==> src/rtl/mem_clear_sequencer.sv <==
// Memory initialiser: sweeps 0..DEPTH-1 with a fill pattern while holding
// the core in reset, then holds HOLD cycles and passes the core port through.
// Ports:
//   clk_sys, RESET (sync, active-high): clock and unmaskable reset source
//   rst_src/rst_mask: level reset requests and their ignore mask
//   fill_mode: 0 FILL, 1 FILL^addr, 2 skip sweep, 3 as 0
//   mem_wait: stalls the pending clear write
//   core_*: core memory port, forwarded only in RUN
//   mem_*: memory port; core_reset, done, busy, progress: status
module mem_clear_sequencer #(
  parameter int          AW    = 21,
  parameter int          DW    = 8,
  parameter int          DEPTH = 2**AW,
  parameter logic [DW-1:0] FILL = '1,
  parameter int          GAP   = 0,
  parameter int          HOLD  = 16,
  parameter int          NSRC  = 4
) (
  input  logic            clk_sys,
  input  logic            RESET,
  input  logic [NSRC-1:0] rst_src,
  input  logic [NSRC-1:0] rst_mask,
  input  logic [1:0]      fill_mode,
  input  logic            mem_wait,
  input  logic [AW-1:0]   core_addr,
  input  logic [DW-1:0]   core_din,
  input  logic            core_we,
  input  logic            core_cs,
  output logic [AW-1:0]   mem_addr,
  output logic [DW-1:0]   mem_din,
  output logic            mem_we,
  output logic            mem_cs,
  output logic            core_reset,
  output logic            done,
  output logic            busy,
  output logic [7:0]      progress
);

  localparam int GCW = $clog2(GAP + 2);
  localparam int HCW = $clog2(HOLD + 2);
  localparam logic [AW-1:0] LAST = AW'(DEPTH - 1);

  typedef enum logic [1:0] {
    S_CLEAR,
    S_GAP,
    S_HOLD,
    S_RUN
  } state_t;

  state_t         state_q, state_d;
  logic [AW-1:0]  addr_q, addr_d;
  logic [GCW-1:0] gap_q, gap_d;
  logic [HCW-1:0] hold_q, hold_d;
  logic           req_q;
  logic           done_q;
  logic           req;
  logic [DW-1:0]  pat;
  logic [7:0]     prog_w;

  assign req = RESET | (|(rst_src & ~rst_mask));

  always_comb begin
    pat = FILL;
    unique case (fill_mode)
      2'd1:    pat = FILL ^ DW'(addr_q);
      default: pat = FILL;
    endcase
  end

  assign prog_w = 8'(64'(addr_q) * 64'd256 / 64'(DEPTH));

  always_comb begin
    state_d    = state_q;
    addr_d     = addr_q;
    gap_d      = gap_q;
    hold_d     = hold_q;
    mem_addr   = '0;
    mem_din    = '0;
    mem_we     = 1'b0;
    mem_cs     = 1'b0;
    core_reset = 1'b1;
    busy       = 1'b1;
    progress   = prog_w;
    unique case (state_q)
      S_CLEAR: begin
        if (!req_q) begin
          if (addr_q == '0 && fill_mode == 2'd2) begin
            // the skipped sweep cycle counts as the first hold cycle
            state_d = S_HOLD;
            hold_d  = HCW'(1);
          end else begin
            mem_cs   = 1'b1;
            mem_we   = 1'b1;
            mem_addr = addr_q;
            mem_din  = pat;
            if (!mem_wait) begin
              if (addr_q == LAST) begin
                state_d = S_HOLD;
                hold_d  = '0;
              end else begin
                addr_d = addr_q + AW'(1);
                if (GAP > 0) begin
                  state_d = S_GAP;
                  gap_d   = '0;
                end
              end
            end
          end
        end
      end
      S_GAP: begin
        if (32'(gap_q) + 32'd1 >= 32'(GAP)) begin
          state_d = S_CLEAR;
          gap_d   = '0;
        end else begin
          gap_d = gap_q + GCW'(1);
        end
      end
      S_HOLD: begin
        progress = 8'hFF;
        if (32'(hold_q) + 32'd1 >= 32'(HOLD)) begin
          state_d = S_RUN;
        end else begin
          hold_d = hold_q + HCW'(1);
        end
      end
      S_RUN: begin
        core_reset = 1'b0;
        busy       = 1'b0;
        progress   = 8'hFF;
        mem_addr   = core_addr;
        mem_din    = core_din;
        mem_we     = core_we;
        mem_cs     = core_cs;
      end
      default: state_d = S_CLEAR;
    endcase
    if (req_q) begin
      state_d = S_CLEAR;
      addr_d  = '0;
      gap_d   = '0;
      hold_d  = '0;
    end
  end

  always_ff @(posedge clk_sys) begin
    if (RESET) begin
      state_q <= S_CLEAR;
      addr_q  <= '0;
      gap_q   <= '0;
      hold_q  <= '0;
      req_q   <= 1'b1;
      done_q  <= 1'b0;
    end else begin
      state_q <= state_d;
      addr_q  <= addr_d;
      gap_q   <= gap_d;
      hold_q  <= hold_d;
      req_q   <= req;
      done_q  <= (state_d == S_RUN) && (state_q != S_RUN);
    end
  end

  assign done = done_q;

endmodule

==> config.mk <==
export PLATFORM = ihp-sg13g2
export DESIGN_NAME = mem_clear_sequencer
export DESIGN_NICKNAME = d
export VERILOG_FILES = /design/src/rtl/mem_clear_sequencer.sv
export SDC_FILE = /design/constraint.sdc
export NUM_CORES = 1
export LEC_CHECK = 0
export ABC_AREA = 1
export BUFFER_PORTS_ARGS = -buffer_cell sg13g2_buf_2
export CAP_MARGIN = 20
export CELL_PAD_IN_SITES_DETAIL_PLACEMENT = 1
export CELL_PAD_IN_SITES_GLOBAL_PLACEMENT = 2
export CORE_ASPECT_RATIO = 0.75
export CORE_UTILIZATION = 31
export CTS_CLUSTER_DIAMETER = 30
export DETAILED_ROUTE_END_ITERATION = 10
export PLACE_DENSITY_LB_ADDON = 0.1
export SYNTH_ARGS = -nofsm -noshare
export SYNTH_HDL_FRONTEND = slang
export SYNTH_SLANG_ARGS = --single-unit
export TNS_END_PERCENT = 50
==> constraint.sdc <==
create_clock -name clk_sys -period 1.7 [get_ports clk_sys]
set_input_delay 0.085 -clock clk_sys [delete_from_list [all_inputs] [get_ports clk_sys]]
set_output_delay 0.085 -clock clk_sys [all_outputs]
set_load 0.05 [all_outputs]
Word level (Yosys, flattened, before mapping)

Cells that the tools add are included.

Bits in registers: 30
Bits in latches: 0
Memory bits (writable): 0
ROM bits: 0
Input bits: 44
Output and inout port bits: 42
Word-level logic and storage cells: 61
Memories kept: 0

$add $sub $neg: 3
Multiply operators: 0
Divide/modulo/power cells: 0
Order comparisons: 1
Equal/unequal tests: 11
Shift operators: 0
Mux-type cells: 24
Bitwise logic cells: 7
Reduce and logical (&&, ||, !) cells: 10

Operator list:

| operator                                                          | count |
|---|---|
| 2-to-1 mux 21 bit                                                 | 2 |
| one-hot mux 21 bit (2 select lines)                               | 1 |
| 2-to-1 mux 8 bit                                                  | 4 |
| adder 21 x 1 -> 21 bit, second input constant                     | 1 |
| equality test 21 bit, second input constant                       | 1 |
| zero test 21 bit                                                  | 1 |
| 2-to-1 mux 5 bit                                                  | 4 |
| one-hot mux 8 bit (2 select lines)                                | 1 |
| 2-to-1 mux 2 bit                                                  | 5 |
| one-hot mux 5 bit (2 select lines)                                | 1 |
| equality test 2 bit, second input constant                        | 4 |
| NOT 8 bit                                                         | 1 |
| AND reduction 4 bit                                               | 2 |
| adder 5 x 1 -> 6 bit, second input constant                       | 1 |
| greater-or-equal comparator 6 x 5 -> 1 bit, second input constant | 1 |
| inequality test 3 bit, second input constant                      | 2 |
| one-hot mux 2 bit (3 select lines)                                | 1 |
| adder 5 x 1 -> 5 bit, second input constant                       | 1 |
| AND 4 bit                                                         | 1 |
| equality test 2 x 1 -> 1 bit, second input constant               | 2 |
| inequality test 2 bit, second input constant                      | 2 |
| NOT 4 bit                                                         | 1 |
| one-hot mux 1 bit (2 select lines)                                | 2 |
| OR reduction 2 bit                                                | 2 |
| 7 further kinds                                                   | 12 |

Depth between registers and ports, before layout

Gate-level depths: netlist of the first run.

Depth after elaboration: 8
Depth in mapped cells: 12
Gate-level depth less buffers: 12

Worst setup path after synthesis of the first run

Ideal clock, no wire load.

Path kind: reg2out
From: register state_q[0]
To: output mem_addr[19]
Data arrival time: 1.069 ns
Data required time: 1.615 ns
Slack: 0.546 ns
Stages on the path, launching flop included: 4
Path buffers: 1
Cell sequence: dfrbpq_1 -> nand2_1 -> buf_1 -> o21ai_1

Cells in the longest elaborated chain, start to end: 2
Elaborated cells on any way between the ends: 3
Classes of those cells: eq/ne: 1; mux: 1; reduce/logical: 1

RTL lines:

| item                                                   | line | source |
|---|---|---|
| start: declaration                                     | 50   | `state_t state_q, state_d;` |
| start signal: assignment                               | 155  | `state_q <= state_d;` |
| equality test 2 bit or zero test 2 bit (tied branches) | 84   | `unique case (state_q)` |
| one-hot mux 21 bit (2 select lines) *                  | 84   |  |
| end: declaration                                       | 29   | `output logic [AW-1:0] mem_addr,` |

Every way passes the cells marked *; elsewhere a longest branch is shown, timed or not.

Worst setup path after layout of the first run

From: register addr_q[20]
To: register addr_q[18]

Cells in the longest elaborated chain, start to end: 4
Elaborated cells on any way between the ends: 6
Classes of those cells: eq/ne: 1; bitwise: 2; reduce/logical: 3

RTL lines:

| item                                   | line | source |
|---|---|---|
| start: declaration                     | 51   | `logic [AW-1:0] addr_q, addr_d;` |
| start signal: assignment               | 156  | `addr_q <= addr_d;` |
| zero test 21 bit                       | 87   | `if (addr_q == '0 && fill_mode == 2'd2) begin` |
| logical AND 1 bit                      | 87   |  |
| NOT 1 bit (no source line)             | n/a  |  |
| AND reduction 4 bit (no source line) * | n/a  |  |

Marked as above.
A chain may end at the register's enable or synchronous reset.

==> run metrics, run 1 <==
final hold violations=0; Seq cells post-synth=30; most frequent cell after synthesis=inv_1; fill count=976; max incr delay on CP=0.34 ns; CORE AREA=0.0122 mm²; num tapcells=0; fin area=0.00512 mm²; Site Rows=25; gr usage total=6.81%; Post-route DRC=0; Die H=approximately 130 µm; post-layout min period=~1.5 ns; Detail Placement HPWL=~9.3 mm; largest net degree at the start of global routing=9; CP delay by family, top=simple AND/OR/NAND/NOR gates; initial antenna violation count=0; CTS Hold Bufs=0; unrepaired setup endpoints after global routing=no; Fmax achieved=667 MHz; crit path launch type=register; syn_area_per_cell=11.7 µm²; DR top layer=Metal4; first-pass GRT wire length=16.8 mm; Final Max Tran Viols=0; reg-to-reg endpoint=addr_q[18]; placed cells=roughly 460; Crit Path Max Fanout=5; max-fanout violation count=0; worst path bufs/invs=2; vias in the first global route=about 2,700; Yosys top cell area share=37.5%; RePlAce Congestion=0.516; post-synth top area cell=dfrbpq_1; CTS sink cnt=30; antenna cells=0; Distinct cells, synth=25; placed inst area=0.00496 mm²; fraction of layout cells with a size suffix above 1=between 20% and 30%; Critical Path RT=roughly 1.8 ns; Setup WS pre-CTS=0.214 ns; clk buf depth=2; via/cell ratio=5.18; worst hold slack=0.0526 ns; status=complete, no violations; Worst R2R Path Depth=10; R2R setup slack=0.20 ns; Nets=512; CTS tree=built; drt total wl=10.9 mm; Layout area overhead=30.6%; die span in x=165 µm; final worst path period share=88.2%; combinational power share=~10%; die area=0.0218 mm²; NetSw=~0.28 mW; clock latency on the worst-skew pair=0.22 ns; sequential power share=between 60% and 70%; Slowest-stage cell, CP=nand4_1; CTS H-tree depth=3; sequential area share after synthesis=between 30% and 40%; Top FF cell, synth=dfrbpq_1; hold wc startpoint=RESET; Static Leak=415 nW; Metal4 wire length=33 µm; Max Cap Viol=0; P_int=~1.2 mW; vias after detailed routing=2,422; Initial Util=between 30% and 40%; Cell Area, Synth=around 0.004 mm²; worst setup margin=0.201 ns; Worst EP arrival=1.59 ns; IO Count=86; Min-Delay Path Depth=3; Fin Setup TNS=0 ns; Slew @ Worst Pin=between 0.3 and 0.4 ns; wire length per cell=23.2 µm; Crit Path Category=reg2reg; Layout Cells excl Fill=468; synth top area cells=dfrbpq_1, o21ai_1, nand2_1; most frequent cells after synthesis=inv_1, nand2_1, o21ai_1, nor2_1, dfrbpq_1; initial drt markers=96; routed length on Metal3=5.84 mm; CP cell instances=inv_1 -> nand4_1 -> nor2_1 -> nand3_1 -> inv_1 -> nor2_2 -> nand4_1 -> nor2_2 -> nand2_1 -> a21oi_1; worst hold endpoint=req_q; port bufs=85; RR Startpoint=addr_q[20]; clock share of power=25.7%; Post-Synthesis Cells=335; cell at the root of the clock tree=buf_4; yosys warns=1; Layout Skew=0.00828 ns; Slew HR=85.4%; clock-pin slew on the worst setup and hold paths=about 0.040 ns; Worst setup EP type=register; Detail Route Antenna Nets=0; HP Class=in2reg; # setup viols final=0; switching share of power=between 10% and 20%; Num CTS Buffers=9; GR Overflow Total=0; peak supply drop=0.00842 V; pwr dens=291 mW/mm²; First-pass DRT Iterations=4; WL Metal2=4.99 mm
[registers in the layout, indices dropped and copies added (netlist names)]
signal,count
hold_q,5
req_q,1
state_q,2
done,1
addr_q,21
[repair_timing]
action                     4_1_cts  5_1_grt
setup buffers                    0        1
gates resized for setup          0        6
setup endpoints to repair        0       10
[logic make-up (layout without fill, tap and decap cells)]
group	Yosys count	after routing	share of synthesized area (%)
other	1	30	0.185
buffers and inverters	79	183	11.8
AO/OA/AOI/OAI	55	55	12.9
flip-flops	30	30	37.5
AND/OR/NAND/NOR	170	170	37.7
[power groups by stage]
stage / clock network [mW] / registers, mW / logic (mW)
floorplan: 0 / 0.967 / 0.0858
global placement: 0 / 0.968 / 0.145
detailed placement: 0 / 0.968 / 0.146
CTS: 0.394 / 0.956 / 0.147
global route: 0.423 / 0.956 / 0.165
finish: 0.382 / 0.957 / 0.149
[final cells by class]
class,count,area [µm²],share of cell area [%]
Multi-Input combinational cell,225,1990,38.9
Sequential cell,30,1470,28.7
Inverter,70,397,7.76
Tie cell,30,218,4.25
Clock buffer,9,131,2.55
Clock inverter,2,10.9,0.213
Timing Repair Buffer,102,902,17.6
[layout by cell type (no fill, tap or decap)]
master,n
a21o_1,1
and2_1,1
buf_4,9
a21oi_1,9
nand2b_2,1
nor2_1,38
dfrbpq_1,30
nor2b_1,2
inv_2,9
nand2_1,52
nor2_2,10
nand2b_1,4
and3_1,2
o21ai_1,44
nand3_1,17
nor3_2,4
a22oi_1,1
nor3_1,13
nor2b_2,2
buf_2,89
nand4_1,10
nor4_1,2
inv_1,63
tiehi,30
nand2_2,12
buf_1,13
[how the worst max path moves through the flow]
stage               start           end  slack, ns  cells after the start
2_1_floorplan  state_q[0]  mem_addr[19]       0.55                      3
6_report       addr_q[20]    addr_q[18]       0.20                     10
3_5_place_dp   addr_q[13]     addr_q[5]       0.21                     12
5_1_grt        addr_q[20]    mem_din[5]       0.04                      9
4_1_cts        addr_q[13]    mem_din[0]       0.05                      9
3_3_place_gp   addr_q[15]     addr_q[5]       0.21                     11
[metal layers]
metal | up-vias | GRT usage, %
Metal5 | - | 0
Metal2 | 1099 | 14.3
Metal4 | 0 | 0
Metal1 | 1315 | -
Metal3 | 8 | 13.0
[worst register-to-register path, delay by kind of cell, from the launching register on]
family	cells	stage delay [ns]
flip-flops	1	0.26
AO/OA/AOI/OAI	1	0.09
buffers and inverters	2	0.18
AND/OR/NAND/NOR	7	0.85
[through the flow]
stage,total power [mW],utilization (%)
after floorplan,1.05,-
after global placement,1.11,40.5
after detailed placement,1.11,40.5
after CTS,1.50,41.6
after global routing,1.54,41.8
final,1.49,41.8
No activity file was read; power rests on OpenSTA's default activity.
==> inputs of run 2 (changes only) <==
--- a/config.mk
+++ b/config.mk
@@ -5,13 +5,12 @@
 export SDC_FILE = /design/constraint.sdc
 export NUM_CORES = 1
 export LEC_CHECK = 0
-export ABC_AREA = 1
 export BUFFER_PORTS_ARGS = -buffer_cell sg13g2_buf_2
 export CAP_MARGIN = 20
 export CELL_PAD_IN_SITES_DETAIL_PLACEMENT = 1
 export CELL_PAD_IN_SITES_GLOBAL_PLACEMENT = 2
 export CORE_ASPECT_RATIO = 0.75
-export CORE_UTILIZATION = 31
+export CORE_UTILIZATION = 33
 export CTS_CLUSTER_DIAMETER = 30
 export DETAILED_ROUTE_END_ITERATION = 10
 export PLACE_DENSITY_LB_ADDON = 0.1
==> run metrics, run 2 <==
status=complete, no violations (unchanged); CTS tree=built (unchanged); First-pass DRT Iterations=4 (unchanged); synth top area cells=dfrbpq_1, a22oi_1, mux2_1 (was dfrbpq_1, o21ai_1, nand2_1); vias in the first global route=2,598 (was 2,714); vias after detailed routing=2,397 (was 2,422); die area=0.0213 mm² (was 0.0218 mm²); yosys warns=1 (unchanged); die span in x=163 µm (was 165 µm); syn_area_per_cell=13.5 µm² (was 11.7 µm²); IO Count=86 (unchanged); Metal4 wire length=91 µm (was 33 µm); Fmax achieved=643 MHz (was 667 MHz); Die H=131 µm (was 132 µm); initial drt markers=117 (was 96); final hold violations=0 (unchanged); most common cell after layout, fill and taps aside=buf_2 (unchanged); CTS H-tree depth=3 (unchanged); number of flip-flops in the largest register=21 (unchanged); Yosys top cell area share=36.3% (was 37.5%); pwr dens=282 mW/mm² (was 291 mW/mm²); clock share of power=25.9% (was 25.7%); routed length on Metal3=4.82 mm (was 5.84 mm); Detail Route Antenna Nets=0 (unchanged); combinational power share=9.0% (was 10.0%); sequential power share=65.0% (was 64.3%); DR top layer=Metal4 (unchanged); initial antenna violation count=0 (unchanged); crit path launch type=register (unchanged); worst path bufs/invs=2 (unchanged); sequential area share after synthesis=36.3% (was 37.5%); clock-pin slew on the worst setup and hold paths=0.04 ns (about the same); Worst setup EP type=output pin (was register); Post-route DRC=0 (unchanged); Max Cap Viol=0 (unchanged); Post-Synthesis Cells=301 (was 335); Cell Area, Synth=0.00405 mm² (was 0.00392 mm²); Initial Util=33.6% (was 32.0%); Slew @ Worst Pin=0.317 ns (was 0.366 ns); CP delay by family, top=simple AND/OR/NAND/NOR gates (unchanged); # setup viols final=0 (unchanged); WL Metal2=6.16 mm (was 4.99 mm); Post-CTS Setup Inserts=0 (unchanged); largest net degree at the start of global routing=9 (unchanged); Slew HR=87.4% (was 85.4%); num tapcells=0 (unchanged); peak supply drop=0.00621 V (was 0.00842 V); most frequent cells after synthesis=inv_1, dfrbpq_1, nor2_1, and2_1, a22oi_1 (was inv_1, nand2_1, o21ai_1, nor2_1, dfrbpq_1); post-layout min period=1.56 ns (was 1.50 ns); cell at the root of the clock tree=buf_4 (unchanged); Fin Setup TNS=0 ns (unchanged); largest reg by FF count=addr_q (unchanged); antenna cells=0 (unchanged); unrepaired setup endpoints after global routing=no (unchanged); clock latency on the worst-skew pair=0.23 ns (was 0.22 ns); post-CTS resize count=1 (was 0); CTS sink cnt=30 (unchanged); post-synth top area cell=dfrbpq_1 (unchanged); via/cell ratio=5.55 (was 5.18); GR Overflow Total=0 (unchanged); Final Max Tran Viols=0 (unchanged); Layout Skew=0.00423 ns (was 0.00828 ns); first-pass GRT wire length=17.5 mm (was 16.8 mm); most frequent cells in the layout=buf_2, inv_1, tiehi (was buf_2, inv_1, nand2_1); drt total wl=11.1 mm (was 10.9 mm); P_int=1.20 mW (was 1.21 mW); Seq cells post-synth=30 (unchanged); HP Class=in2reg (unchanged); RePlAce Congestion=0.502 (was 0.516); Static Leak=401 nW (was 415 nW); max incr delay on CP=0.24 ns (was 0.34 ns); switching share of power=18.2% (was 18.8%); NetSw=0.267 mW (was 0.280 mW); port bufs=85 (unchanged); Layout Cells excl Fill=432 (was 468); Final Power=1.47 mW (was 1.49 mW); fraction of layout cells with a size suffix above 1=24.1% (was 29.1%); Layout area overhead=28.7% (was 30.6%); Distinct cells, synth=31 (was 25); Nets=476 (was 512); Detail Placement HPWL=9.09 mm (was 9.27 mm); Num CTS Buffers=9 (unchanged); clk buf depth=2 (unchanged); Regs by FF count=addr_q (21), hold_q (5), state_q (2) (unchanged); Crit Path Max Fanout=8 (was 5); Crit Path Category=reg2out (was reg2reg); CP cell instances=or4_1 -> nor4_2 -> and4_1 -> nand2b_1 -> buf_4 -> o21ai_1 -> buf_2 (was inv_1 -> nand4_1 -> nor2_1 -> nand3_1 -> inv_1 -> nor2_2 -> nand4_1 -> nor2_2 -> nand2_1 -> a21oi_1); placed cells=421 (was 456); max-fanout violation count=0 (unchanged); final worst path period share=91.5% (was 88.2%); fin util=43.2% (was 41.8%); CORE AREA=0.0121 mm² (was 0.0122 mm²); gr usage total=7.22% (was 6.81%); most frequent cell after synthesis=inv_1 (unchanged); Top FF cell, synth=dfrbpq_1 (unchanged); Slowest-stage cell, CP=or4_1 (was nand4_1); Site Rows=25 (unchanged); Critical Path RT=1.62 ns (was 1.79 ns); Worst EP arrival=1.47 ns (was 1.59 ns); worst hold slack=0.0550 ns (was 0.0526 ns); wire length per cell=25.6 µm (was 23.2 µm); CTS Hold Bufs=0 (unchanged)
==> run 2: final timing paths <==
kind              slack [ns]  startpoint  cells past startpoint         end
setup reg to reg        0.27   addr_q[2]                      6  addr_q[10]
setup / recovery        0.14   addr_q[1]                      7  mem_din[4]
hold / removal          0.06       RESET                      3       req_q
hold reg to reg         0.33   hold_q[3]                      2   hold_q[3]
==> run 2: power by group through the flow <==
| stage | Sequential [mW] | Combinational (mW) | Clock (mW) |
|---|---|---|---|
| 2_1_floorplan | 0.966 | 0.0741 | 0 |
| 3_3_place_gp | 0.967 | 0.130 | 0 |
| 3_5_place_dp | 0.967 | 0.132 | 0 |
| 4_1_cts | 0.956 | 0.132 | 0.395 |
| 5_1_grt | 0.956 | 0.145 | 0.430 |
| 6_report | 0.957 | 0.133 | 0.381 |
==> run 2: cell families after synthesis <==
family	synth area share, %
DFF	36.3
other	0.179
and+or+nand+nor	35.1
AOI/OAI and AO/OA	11.1
muxes	5.37
buffers and inverters	8.73
xor gates and xnor gates	3.22
==> run 2: area by class of cell <==
class,count,area (µm²)
clock buffers,9,131
flip-flops and latches,30,1470
multi-input cells,216,2230
repair buffers,111,967
fillers,942,6850
tie cells,30,218
inverters,34,185
clock inverters,2,10.9
==> run 2: worst reg2reg max path: stages (launching register included) <==
cell	delay, ns
dfrbpq_1	0.25
nand4_1	0.30
or3_1	0.29
buf_1	0.12
nor4_1	0.16
xnor2_1	0.14
nor2_1	0.05
==> run 2: routing by layer <==
| metal | global-route usage, % | up-vias |
|---|---|---|
| Metal1 | - | 1285 |
| Metal2 | 17.9 | 1093 |
| Metal3 | 11.6 | 19 |
| Metal4 | 0 | 0 |
| Metal5 | 0 | - |
==> run 2: stage by stage <==
| stage | setup WS [ns] | instance area (µm²) |
|---|---|---|
| detailed placement | 0.215 | 5050 |
| finish | 0.145 | 5220 |
| floorplan | 0.295 | 4260 |
| global route | 0.0123 | 5220 |
| global placement | 0.255 | 5050 |
| CTS | 0.0242 | 5200 |
==> inputs of run 3 (changes only) <==
--- a/config.mk
+++ b/config.mk
@@ -13,6 +13,7 @@
 export CORE_UTILIZATION = 33
 export CTS_CLUSTER_DIAMETER = 30
 export DETAILED_ROUTE_END_ITERATION = 10
+export GPL_TIMING_DRIVEN = 0
 export PLACE_DENSITY_LB_ADDON = 0.1
 export SYNTH_ARGS = -nofsm -noshare
 export SYNTH_HDL_FRONTEND = slang
==> run metrics, run 3 (synthesis results as in run 2) <==
gr usage total=7.39% (was 7.22%); NetSw=0.267 mW (about the same); Worst EP arrival=1.46 ns (was 1.47 ns); CTS H-tree depth=3 (unchanged); Detail Placement HPWL=9.24 mm (was 9.09 mm); Fmax achieved=646 MHz (was 643 MHz); fraction of layout cells with a size suffix above 1=27.3% (was 24.1%); HP Class=in2reg (unchanged); max incr delay on CP=0.21 ns (was 0.24 ns); largest reg by FF count=addr_q (unchanged); initial drt markers=131 (was 117); vias after detailed routing=2,421 (was 2,397); post-layout min period=1.55 ns (was 1.56 ns); vias in the first global route=2,624 (was 2,598); critical path endpoint=mem_din[2] (was mem_din[4]); CORE AREA=0.0121 mm² (unchanged); peak supply drop=0.00316 V (was 0.00621 V); crit path launch type=register (unchanged); port bufs=85 (unchanged); CP delay by family, top=simple AND/OR/NAND/NOR gates (unchanged); RePlAce Congestion=0.498 (was 0.502); via/cell ratio=5.37 (was 5.55); RR Startpoint=addr_q[13] (was addr_q[2]); status=complete, no violations (unchanged); Metal4 wire length=111 µm (was 91 µm); reg-to-reg endpoint=state_q[1] (was addr_q[10]); Fin Setup TNS=0 ns (unchanged); final hold violations=0 (unchanged); Crit Path Category=reg2out (unchanged); Site Rows=25 (unchanged); clock latency on the worst-skew pair=0.22 ns (was 0.23 ns); number of flip-flops in the largest register=21 (unchanged); Initial Util=33.6% (unchanged); worst hold slack=0.0577 ns (was 0.0550 ns); most frequent cells in the layout=buf_2, inv_1, buf_1 (was buf_2, inv_1, tiehi); fin area=0.00548 mm² (was 0.00522 mm²); unrepaired setup endpoints after global routing=yes (was no); most common cell after layout, fill and taps aside=buf_2 (unchanged); switching share of power=18.0% (was 18.2%); Die H=131 µm (unchanged); Worst R2R Path Depth=5 (was 6); max-fanout violation count=0 (unchanged); Layout Skew=0.00316 ns (was 0.00423 ns); Setup WS pre-CTS=0.0475 ns (was 0.215 ns); wire length per cell=25.4 µm (was 25.6 µm); pwr dens=271 mW/mm² (was 282 mW/mm²); antenna cells=0 (unchanged); worst setup margin=0.152 ns (was 0.145 ns); Regs by FF count=addr_q (21), hold_q (5), state_q (2) (unchanged); Layout area overhead=35.1% (was 28.7%); sequential power share=64.6% (was 65.0%); Critical Path RT=1.62 ns (about the same); Num CTS Buffers=9 (unchanged); clk buf depth=2 (unchanged); # setup viols final=0 (unchanged); worst path bufs/invs=3 (was 2); P_int=1.21 mW (was 1.20 mW); most frequent CP cell=buf_8; first-pass GRT wire length=17.8 mm (was 17.5 mm); Slew @ Worst Pin=0.419 ns (was 0.317 ns); Final Max Tran Viols=0 (unchanged); placed inst area=0.00516 mm² (was 0.00505 mm²); CTS sink cnt=30 (unchanged); Max Cap Viol=0 (unchanged); final worst path period share=91.0% (was 91.5%); drt total wl=11.5 mm (was 11.1 mm); Nets=495 (was 476); CTS tree=built (unchanged); Min-Delay Path Depth=3 (unchanged); IO Count=86 (unchanged); Slowest-stage cell, CP=dfrbpq_2 (was or4_1); WL Metal2=6.37 mm (was 6.16 mm); die span in x=163 µm (unchanged); WP depth=8 (was 7); Worst setup EP type=output pin (unchanged); clock share of power=25.5% (was 25.9%); Post-route DRC=0 (unchanged); routed length on Metal3=4.99 mm (was 4.82 mm); num tapcells=0 (unchanged); GR Overflow Total=0 (unchanged); cell at the root of the clock tree=buf_4 (unchanged); R2R setup slack=0.19 ns (was 0.27 ns); Static Leak=388 nW (was 401 nW); clock-pin slew on the worst setup and hold paths=0.04 ns (about the same); combinational power share=10.0% (was 9.0%); Crit Path Max Fanout=8 (unchanged); die area=0.0213 mm² (unchanged); largest net degree at the start of global routing=9 (unchanged); CP cell instances=or4_1 -> nor4_2 -> and4_1 -> buf_8 -> nand2b_2 -> buf_8 -> o21ai_1 -> buf_4 (was or4_1 -> nor4_2 -> and4_1 -> nand2b_1 -> buf_4 -> o21ai_1 -> buf_2); initial antenna violation count=0 (unchanged); critical path launch point=addr_q[14] (was addr_q[1]); Detail Route Antenna Nets=0 (unchanged); Slew HR=83.3% (was 87.4%); First-pass DRT Iterations=4 (unchanged)
## run 3: area by class of cell
class / count / area [µm²]
clock inverter: 2 / 10.9
sequential: 30 / 1480
fill: 921 / 6590
timing repair buffer: 111 / 1020
inverter: 34 / 185
multi-input combinational: 216 / 2260
buffer: 19 / 174
clock buffer: 9 / 131
tie: 30 / 218
## run 3: worst register-to-register path, delay by kind of cell (launching register included)
| family | cells | stage delay (ns) |
|---|---|---|
| AO/OA/AOI/OAI | 1 | 0.11 |
| AND/OR/NAND/NOR | 4 | 1.02 |
| flip-flops | 1 | 0.27 |
## run 3: metal layers
metal / global-route usage (%) / part of all wire [%] / vias to the layer above
Metal5: 0 / 0 / -
Metal4: 0 / 0.97 / 0
Metal3: 11.7 / 43 / 23
Metal2: 18.5 / 56 / 1069
Metal1: - / - / 1329
## run 3: what timing repair did
action / CTS / global route
setup buffers: 0 / 9
gates resized for setup: 14 / 13
cloned: 0 / 0
pin swaps: 0 / 2
hold buffers: 0 / 0
endpoints found under the setup margin: 24 / 35
## run 3: how the worst min path moves through the flow
stage,from,end,slack [ns]
after floorplan,RESET,req_q,0.20
final,rst_src[2],req_q,0.06
after detailed placement,rst_src[2],req_q,0.29
after global placement,rst_src[2],req_q,0.29
after global routing,rst_src[2],req_q,0.05
after CTS,rst_src[2],req_q,0.04
## run 3: power groups by stage
stage | Combinational (mW) | Sequential (mW) | Clock (mW)
after floorplan | 0.0741 | 0.966 | 0
after global placement | 0.132 | 0.967 | 0
after detailed placement | 0.139 | 0.967 | 0
after CTS | 0.144 | 0.956 | 0.395
after global routing | 0.162 | 0.956 | 0.420
final | 0.148 | 0.957 | 0.377
## run 3: stage by stage
stage	power (mW)	util (%)	instances
global placement	1.10	41.7	415
detailed placement	1.11	42.8	432
CTS	1.50	44.5	443
floorplan	1.04	-	330
global route	1.54	45.4	451
finish	1.48	45.4	451
